--- src/rtl/decoder3_8_grant.sv ---
// Registered 3-to-8 grant decoder fed by a priority encoder's code/valid pair.
// Holds a one-hot grant until ack, abort (EI low) or hold-timer expiry.
module decoder3_8_grant #(
    parameter int HOLD_MAX = 15,
    parameter int CNT_W    = 4
) (
    input  logic             clk,
    input  logic             rst_n,
    input  logic             EI,
    input  logic [2:0]       Y,
    input  logic             GS,
    input  logic             ack,
    output logic [7:0]       O,
    output logic             valid,
    output logic             timeout,
    output logic [2:0]       last_code,
    output logic [CNT_W-1:0] grant_cnt
);

    typedef enum logic [1:0] {
        IDLE  = 2'd0,
        GRANT = 2'd1,
        GAP   = 2'd2
    } state_t;

    localparam logic [7:0] TIMER_LAST = 8'(HOLD_MAX - 1);

    state_t           state_q, state_d;
    logic [7:0]       o_q, o_d;
    logic             timeout_q, timeout_d;
    logic [2:0]       last_code_q, last_code_d;
    logic [CNT_W-1:0] grant_cnt_q, grant_cnt_d;
    logic [7:0]       timer_q, timer_d;

    always_ff @(posedge clk or negedge rst_n) begin
        if (!rst_n) begin
            state_q     <= IDLE;
            o_q         <= 8'h00;
            timeout_q   <= 1'b0;
            last_code_q <= 3'd0;
            grant_cnt_q <= '0;
            timer_q     <= 8'd0;
        end else begin
            state_q     <= state_d;
            o_q         <= o_d;
            timeout_q   <= timeout_d;
            last_code_q <= last_code_d;
            grant_cnt_q <= grant_cnt_d;
            timer_q     <= timer_d;
        end
    end

    always_comb begin
        state_d     = state_q;
        o_d         = o_q;
        timeout_d   = 1'b0;
        last_code_d = last_code_q;
        grant_cnt_d = grant_cnt_q;
        timer_d     = timer_q;

        case (state_q)
            IDLE: begin
                o_d     = 8'h00;
                timer_d = 8'd0;
                if (EI && GS) begin
                    o_d         = 8'h01 << Y;
                    last_code_d = Y;
                    state_d     = GRANT;
                end
            end
            GRANT: begin
                // Abort beats ack, and ack beats timer expiry.
                if (!EI) begin
                    o_d     = 8'h00;
                    state_d = IDLE;
                end else if (ack) begin
                    o_d         = 8'h00;
                    grant_cnt_d = grant_cnt_q + CNT_W'(1);
                    state_d     = GAP;
                end else if (timer_q == TIMER_LAST) begin
                    o_d       = 8'h00;
                    timeout_d = 1'b1;
                    state_d   = GAP;
                end else begin
                    timer_d = timer_q + 8'd1;
                end
            end
            GAP: begin
                o_d     = 8'h00;
                timer_d = 8'd0;
                state_d = IDLE;
            end
            default: begin
                o_d     = 8'h00;
                timer_d = 8'd0;
                state_d = IDLE;
            end
        endcase
    end

    assign O         = o_q;
    assign valid     = (state_q == GRANT);
    assign timeout   = timeout_q;
    assign last_code = last_code_q;
    assign grant_cnt = grant_cnt_q;

endmodule

--- config.mk ---
export PLATFORM = ihp-sg13g2
export DESIGN_NAME = decoder3_8_grant
export DESIGN_NICKNAME = d
export VERILOG_FILES = /design/src/rtl/decoder3_8_grant.sv
export SDC_FILE = /design/constraint.sdc
export NUM_CORES = 1
export LEC_CHECK = 0
export ABC_AREA = 1
export BUFFER_PORTS_ARGS = -buffer_cell sg13g2_buf_2
export CORE_ASPECT_RATIO = 0.8
export CORE_UTILIZATION = 40
export DETAILED_ROUTE_END_ITERATION = 10
export GPL_TIMING_DRIVEN = 0
export PLACE_DENSITY = 0.71
export SYNTH_ARGS = -nofsm -noshare
export SYNTH_HDL_FRONTEND = slang
export SYNTH_SLANG_ARGS = --single-unit
--- constraint.sdc ---
create_clock -name clk -period 1 [get_ports clk]
set_clock_uncertainty 0.15 [all_clocks]
set_input_delay 0.3 -clock clk [delete_from_list [all_inputs] [get_ports clk]]
set_output_delay 0.3 -clock clk [all_outputs]
set_load 0.005 [all_outputs]
==> metrics.txt, run 1 <==
cell taking the most area after synthesis=dfrbpq_1; fraction of layout cells with a size suffix above 1=0.406; dpl cells=159; post-synth cell types=21; Pwr Total=2.37 mW; Post-DP HPWL=2.94 mm; Synth top area share=0.585; Routed Metal2 length=2.26 mm; cell with the most instances after synthesis=dfrbpq_1; Cell Area, Synth=0.00218 sq mm; IR drop worst, VDD=4.56 mV; Pins Over Slew Limit=0; Crit Path Max Fanout=3; run status=complete, but fails checks; DR WL/cell=22.1 um; drt first pass iters=4; worst hold path type=reg -> reg; Top Metal Used=Metal4; final setup vio count=21; antenna violations before repair=0; diode count=0; Worst-Margin Slew=0.228 ns; clk buf depth=2; Critical Path Most Common Cell=buf_2; non-filler cells, final=192; Metal4 WL=37 um; Area Overhead vs Synth=31.2%; Seq cells post-synth=26; Post-synth top cells=dfrbpq_1 (26), inv_1 (20), nand2_1 (16); fin util=0.542; # hold bufs at CTS=0; final instance area=0.00286 sq mm; Filler cells=320; first-pass GRT wire length=6.80 mm; crit end category=primary output; Leak Pwr=162 nW; crit-path cells=inv_4 -> nor2_2 -> buf_2 -> buf_2; initial DRC count=50; Num CTS Buffers=5; Syn Inst Count=129; starting density of the core=0.413; unrepaired setup endpoints after global routing=true; Hold Vio Cnt, Final=0; # rows=17; slowest stage delay, CP=0.20 ns; aggregate global-route resource usage=0.0510; max_cap viols=0; crit path max-delay cell type=dfrbpq_2; die area=0.0119 sq mm; sequential share of the synthesized area=0.585; synth warn=1; relative slew slack=0.909; Core Box Area=0.00527 sq mm; Synth Area per Inst=16.9 sq um; Tap Count=0; largest net degree at the start of global routing=9; CTS tree=done; final WL=4.25 mm; Worst Setup Start Kind=flip-flop; clock root cell=buf_4; GR Overflow Total=0; Port Buffers=24; vias per cell=5.42; gpl congestion=0.509; kind of critical path=reg -> out; Post-Syn Nets=137; NumNets Final=200; Clk Latency, worst-skew pair=0.20 ns; DRC=0; setup ws final=-0.104 ns; max-fanout violation count=0; failing checks=negative setup slack; CTS H-tree depth=2; Worst EP arrival=0.65 ns; ranking of synthesized cells by area=dfrbpq_1 (58%), o21ai_1 (5.4%), nand2_1 (5.3%); Final ANT Viol Nets=0; CTS Sinks=26; chip height=101 um; DR vias=1041; I/O pin count=25; number of global-route vias before repair=1102; Tcrit/Tclk final=1.10; Max Clock Freq=0.906 GHz; min cycle time layout=1.10 ns; power density over the cells=829 mW/mm^2; routed length on Metal3=1.95 mm; Reg clk slew, reported paths=0.05 ns; Placed Area=0.00245 sq mm; Chip Width=117 um; Main synth FF type=dfrbpq_1; Worst Path Required=0.55 ns
## metal layers
metal	GRT usage	vias up
Metal3	0.0876	7
Metal1	-	566
Metal5	0	-
Metal4	0	0
Metal2	0.120	468
## sequential cells by signal (all words and copies together), names as in the netlist
register   count
O              8
grant_cnt      4
last_code      3
state_q        2
timeout        1
timer_q        8
## logic make-up after synthesis
logic type / after synthesis / share of synthesized area
AO/OA/AOI/OAI: 21 / 0.0942
XOR/XNOR: 3 / 0.0200
buffers and inverters: 23 / 0.0708
flip-flops: 26 / 0.585
AND/OR/NAND/NOR: 56 / 0.230
## area by class of cell
cell class	instances	area, sq um	area share
clock buffer	5	72.6	0.0254
sequential	26	1290	0.451
multi-input combinational	80	835	0.292
clock inverter	2	10.9	0.00381
inverter	22	142	0.0495
timing repair buffer	57	510	0.178
## final timing paths
check / start / endpoint / slack (ns) / depth (start not counted)
setup / recovery: state_q[0] / valid / -0.10 / 4
hold / removal: grant_cnt[0] / grant_cnt[0] / 0.15 / 1
setup reg to reg: state_q[0] / timer_q[1] / -0.09 / 9
hold reg to reg: grant_cnt[0] / grant_cnt[0] / 0.15 / 1
max in group asynchronous: rst_n / timer_q[3] / 0.18 / 3
min in group asynchronous: rst_n / state_q[0] / 0.39 / 3
## placed cells by master (no fill, tap or decap)
cell and instances:
nor3_2 6, inv_2 6, a21oi_2 1, nor3_1 2, nor2b_2 1, dfrbpq_1 18
buf_16 1, dfrbpq_2 8, nand4_1 2, nor2_2 6, inv_4 2, nand2_1 8
a21oi_1 3, xor2_1 1, buf_1 27, and3_1 1, nand2b_2 1, buf_4 6
nand3_1 11, xnor2_1 2, nor4_1 1, nor2_1 4, a21o_1 4, nand2_2 12
nor2b_1 1, buf_2 28, inv_1 16, o21ai_1 13
## report_power, final
group	switching (mW)	internal, mW
logic	0.164	0.158
clock network	0.222	0.191
registers	0.0586	1.58
## worst max-delay path: cells and delay by family (launching register included)
| family | cells | cell delay [ns] |
|---|---|---|
| buffers and inverters | 3 | 0.20 |
| flip-flops | 1 | 0.20 |
| AND/OR/NAND/NOR | 1 | 0.06 |
## metrics by stage
| stage | hold slack [ns] | TNS (ns) | setup slack (ns) |
|---|---|---|---|
| 5_1_grt | 0.155 | -2.78 | -0.166 |
| 2_1_floorplan | 0.118 | -1.00 | -0.0908 |
| 6_report | 0.148 | -0.997 | -0.104 |
| 3_5_place_dp | 0.130 | -6.63 | -0.488 |
| 3_3_place_gp | 0.123 | -4.47 | -0.322 |
| 4_1_cts | 0.142 | -1.28 | -0.118 |
## what timing repair did
| action | CTS | global route |
|---|---|---|
| pin swaps | 14 | 16 |
| endpoints found under the setup margin | 21 | 23 |
| gates resized for setup | 28 | 12 |
| setup buffers | 20 | 9 |
Power figures use the tool's default switching activity.
==> inputs of run 2 (changes only) <==
Settings changed: ABC_AREA 1 to default, PLACE_DENSITY 0.71 to 0.69.
Clock period 1 ns to 1.3 ns, I/O delays scaled along.
==> run 2 against run 1 <==
Effect of this change:
- the flow now finishes without violations
- sequential share of layout area up 6.2 points
- total power decreased by 28%
- routed wire length down 14%
- sequential power decreased by 25%
- synthesized cell count fell by 14%
- register-to-register slack better by 0.23 ns
- setup slack improved by 0.21 ns
- largest power group unchanged
- highest routed layer unchanged
==> metrics.txt, run 2 <==
gpl congestion=0.467 (was 0.509); Hold Vio Cnt, Final=0 (unchanged); Reg clk slew, reported paths=0.05 ns (about the same); Synth Area per Inst=19.2 sq um (was 16.9 sq um); clk buf depth=2 (unchanged); Max Clock Freq=0.840 GHz; synth warn=1 (unchanged); kind of critical path=reg -> out (unchanged); relative slew slack=0.913 (was 0.909); Worst Path Required=0.76 ns (was 0.55 ns); worst hold path type=reg -> reg (unchanged); Worst Setup Start Kind=flip-flop (unchanged); CTS Sinks=26 (unchanged); Cell Area, Synth=0.00213 sq mm (was 0.00218 sq mm); Post-synth top cells=dfrbpq_1 (26), nor2_1 (13), a21o_1 (9) (was dfrbpq_1 (26), inv_1 (20), nand2_1 (16)); multi-input combinational cell area=795 sq um (was 835 sq um); run status=finished clean (was complete, but fails checks); setup ws final=0.109 ns (was -0.104 ns); min cycle time layout=1.19 ns; starting density of the core=0.434 (was 0.413); DR WL/cell=24.7 um (was 22.1 um); Seq cells post-synth=26 (unchanged); most frequent cells in the layout=dfrbpq_1 (26), buf_2 (26), nor2_1 (13) (was buf_2 (28), buf_1 (27), dfrbpq_1 (18)); NumNets Final=156 (was 200); Worst-Margin Slew=0.219 ns (was 0.228 ns); cts repair resizes=0 (was 28); pre-CTS setup slack=-0.0759 ns (was -0.488 ns); largest net degree at the start of global routing=9 (unchanged); dpl cells=141 (was 159); # rows=16 (was 17); non-filler cells, final=148 (was 192); I/O pin count=25 (unchanged); Pwr Total=1.71 mW (was 2.37 mW); Clk Latency, worst-skew pair=0.20 ns (about the same); initial DRC count=59 (was 50); clock root cell=buf_4 (unchanged); crit end category=primary output (unchanged); GR Overflow Total=0 (unchanged); Filler cells=292 (was 320); Main synth FF type=dfrbpq_1 (unchanged); first-pass GRT wire length=5.93 mm (was 6.80 mm); Num CTS Buffers=5 (unchanged); final WL=3.65 mm (was 4.25 mm); aggregate global-route resource usage=0.0474 (was 0.0510); FF+latch area=0.00127 sq mm (was 0.00129 sq mm); ranking of synthesized cells by area=dfrbpq_1 (60%), a21o_1 (5.4%), nor2_1 (4.4%) (was dfrbpq_1 (58%), o21ai_1 (5.4%), nand2_1 (5.3%)); final setup vio count=0 (was 21); drt first pass iters=4 (unchanged); number of global-route vias before repair=951 (was 1102); vias per cell=5.96 (was 5.42); IR drop worst, VDD=5.06 mV (was 4.56 mV); sequential share of the synthesized area=0.598 (was 0.585); Leak Pwr=160 nW (was 162 nW); max-fanout violation count=0 (unchanged); power density over the cells=687 mW/mm^2 (was 829 mW/mm^2); CTS tree=done (unchanged); Post-Syn Nets=119 (was 137); Area Overhead vs Synth=16.7% (was 31.2%); Syn Inst Count=111 (was 129); # hold bufs at CTS=0 (unchanged); die area=0.0117 sq mm (was 0.0119 sq mm); Synth top area share=0.598 (was 0.585); Crit Path Max Fanout=3 (unchanged); Post CTS Setup Buffer Count=0 (was 20); DRC=0 (unchanged); unrepaired setup endpoints after global routing=false (was true); Port Buffers=24 (unchanged); diode count=0 (unchanged); Worst EP arrival=0.65 ns (about the same); cell taking the most area after synthesis=dfrbpq_1 (unchanged); Final ANT Viol Nets=0 (unchanged); chip height=100 um (was 101 um); antenna violations before repair=0 (unchanged); post-synth cell types=26 (was 21); fraction of layout cells with a size suffix above 1=0.257 (was 0.406); max_cap viols=0 (unchanged); cell with the most instances after synthesis=dfrbpq_1 (unchanged); Tcrit/Tclk final=0.916; CTS H-tree depth=2 (unchanged); Tap Count=0 (unchanged); Post-DP HPWL=2.92 mm (was 2.94 mm); Core Box Area=0.00491 sq mm (was 0.00527 sq mm); DR vias=882 (was 1041); Pins Over Slew Limit=0 (unchanged); Chip Width=117 um (about the same)
## run 2: cell type report
type	instances	area share
clock inverters	2	0.00438
multi-input cells	75	0.320
flip-flops and latches	26	0.513
repair buffers	30	0.105
plain buffers	3	0.0131
clock buffers	5	0.0292
inverters	7	0.0153
## run 2: path summary, 6_finish.rpt
| check | start | endpoint | slack [ns] | cells after the start |
|---|---|---|---|---|
| hold / removal | last_code[0] | last_code[0] | 0.14 | 2 |
| hold reg to reg | last_code[0] | last_code[0] | 0.14 | 2 |
| setup / recovery | state_q[1] | valid | 0.11 | 3 |
| setup reg to reg | timer_q[0] | O[0] | 0.14 | 4 |
| min in group asynchronous | rst_n | timer_q[0] | 0.37 | 2 |
| max in group asynchronous | rst_n | grant_cnt[3] | 0.26 | 3 |
## run 2: per-stage QoR
step	util	hold WS (ns)	area (sq um)	TNS [ns]
floorplan	-	0.118	2130	0
global placement	0.478	0.121	2350	-0.0296
detailed placement	0.487	0.124	2390	-0.411
CTS	0.504	0.140	2470	0
global route	0.506	0.154	2480	0
finish	0.506	0.136	2480	0
## run 2: routing by layer
metal   vias to the layer above  wire, um  track usage
Metal5                        -         0            0
Metal4                        0        25            0
Metal3                        4      1580       0.0678
Metal2                      401      2040        0.133
Metal1                      477         -            -
## run 2: logic make-up (layout without fill, tap and decap cells)
logic type             count (synthesis)  after routing  synth area share
AND/OR/NAND/NOR                       50             50             0.221
flip-flops                            26             26             0.598
AO/OA/AOI/OAI                         15             15            0.0793
XOR/XNOR                              10             10            0.0682
buffers and inverters                 10             47            0.0332
## run 2: power breakdown
group          internal, mW  switching (mW)
clock network         0.147           0.168
registers              1.19          0.0396
logic                0.0867          0.0757
total                  1.42           0.283
## run 2: critical path, cell delays in order, from the launching register on
cell      delay, ns
dfrbpq_1       0.18
nand2b_1       0.11
inv_1          0.08
buf_2          0.09
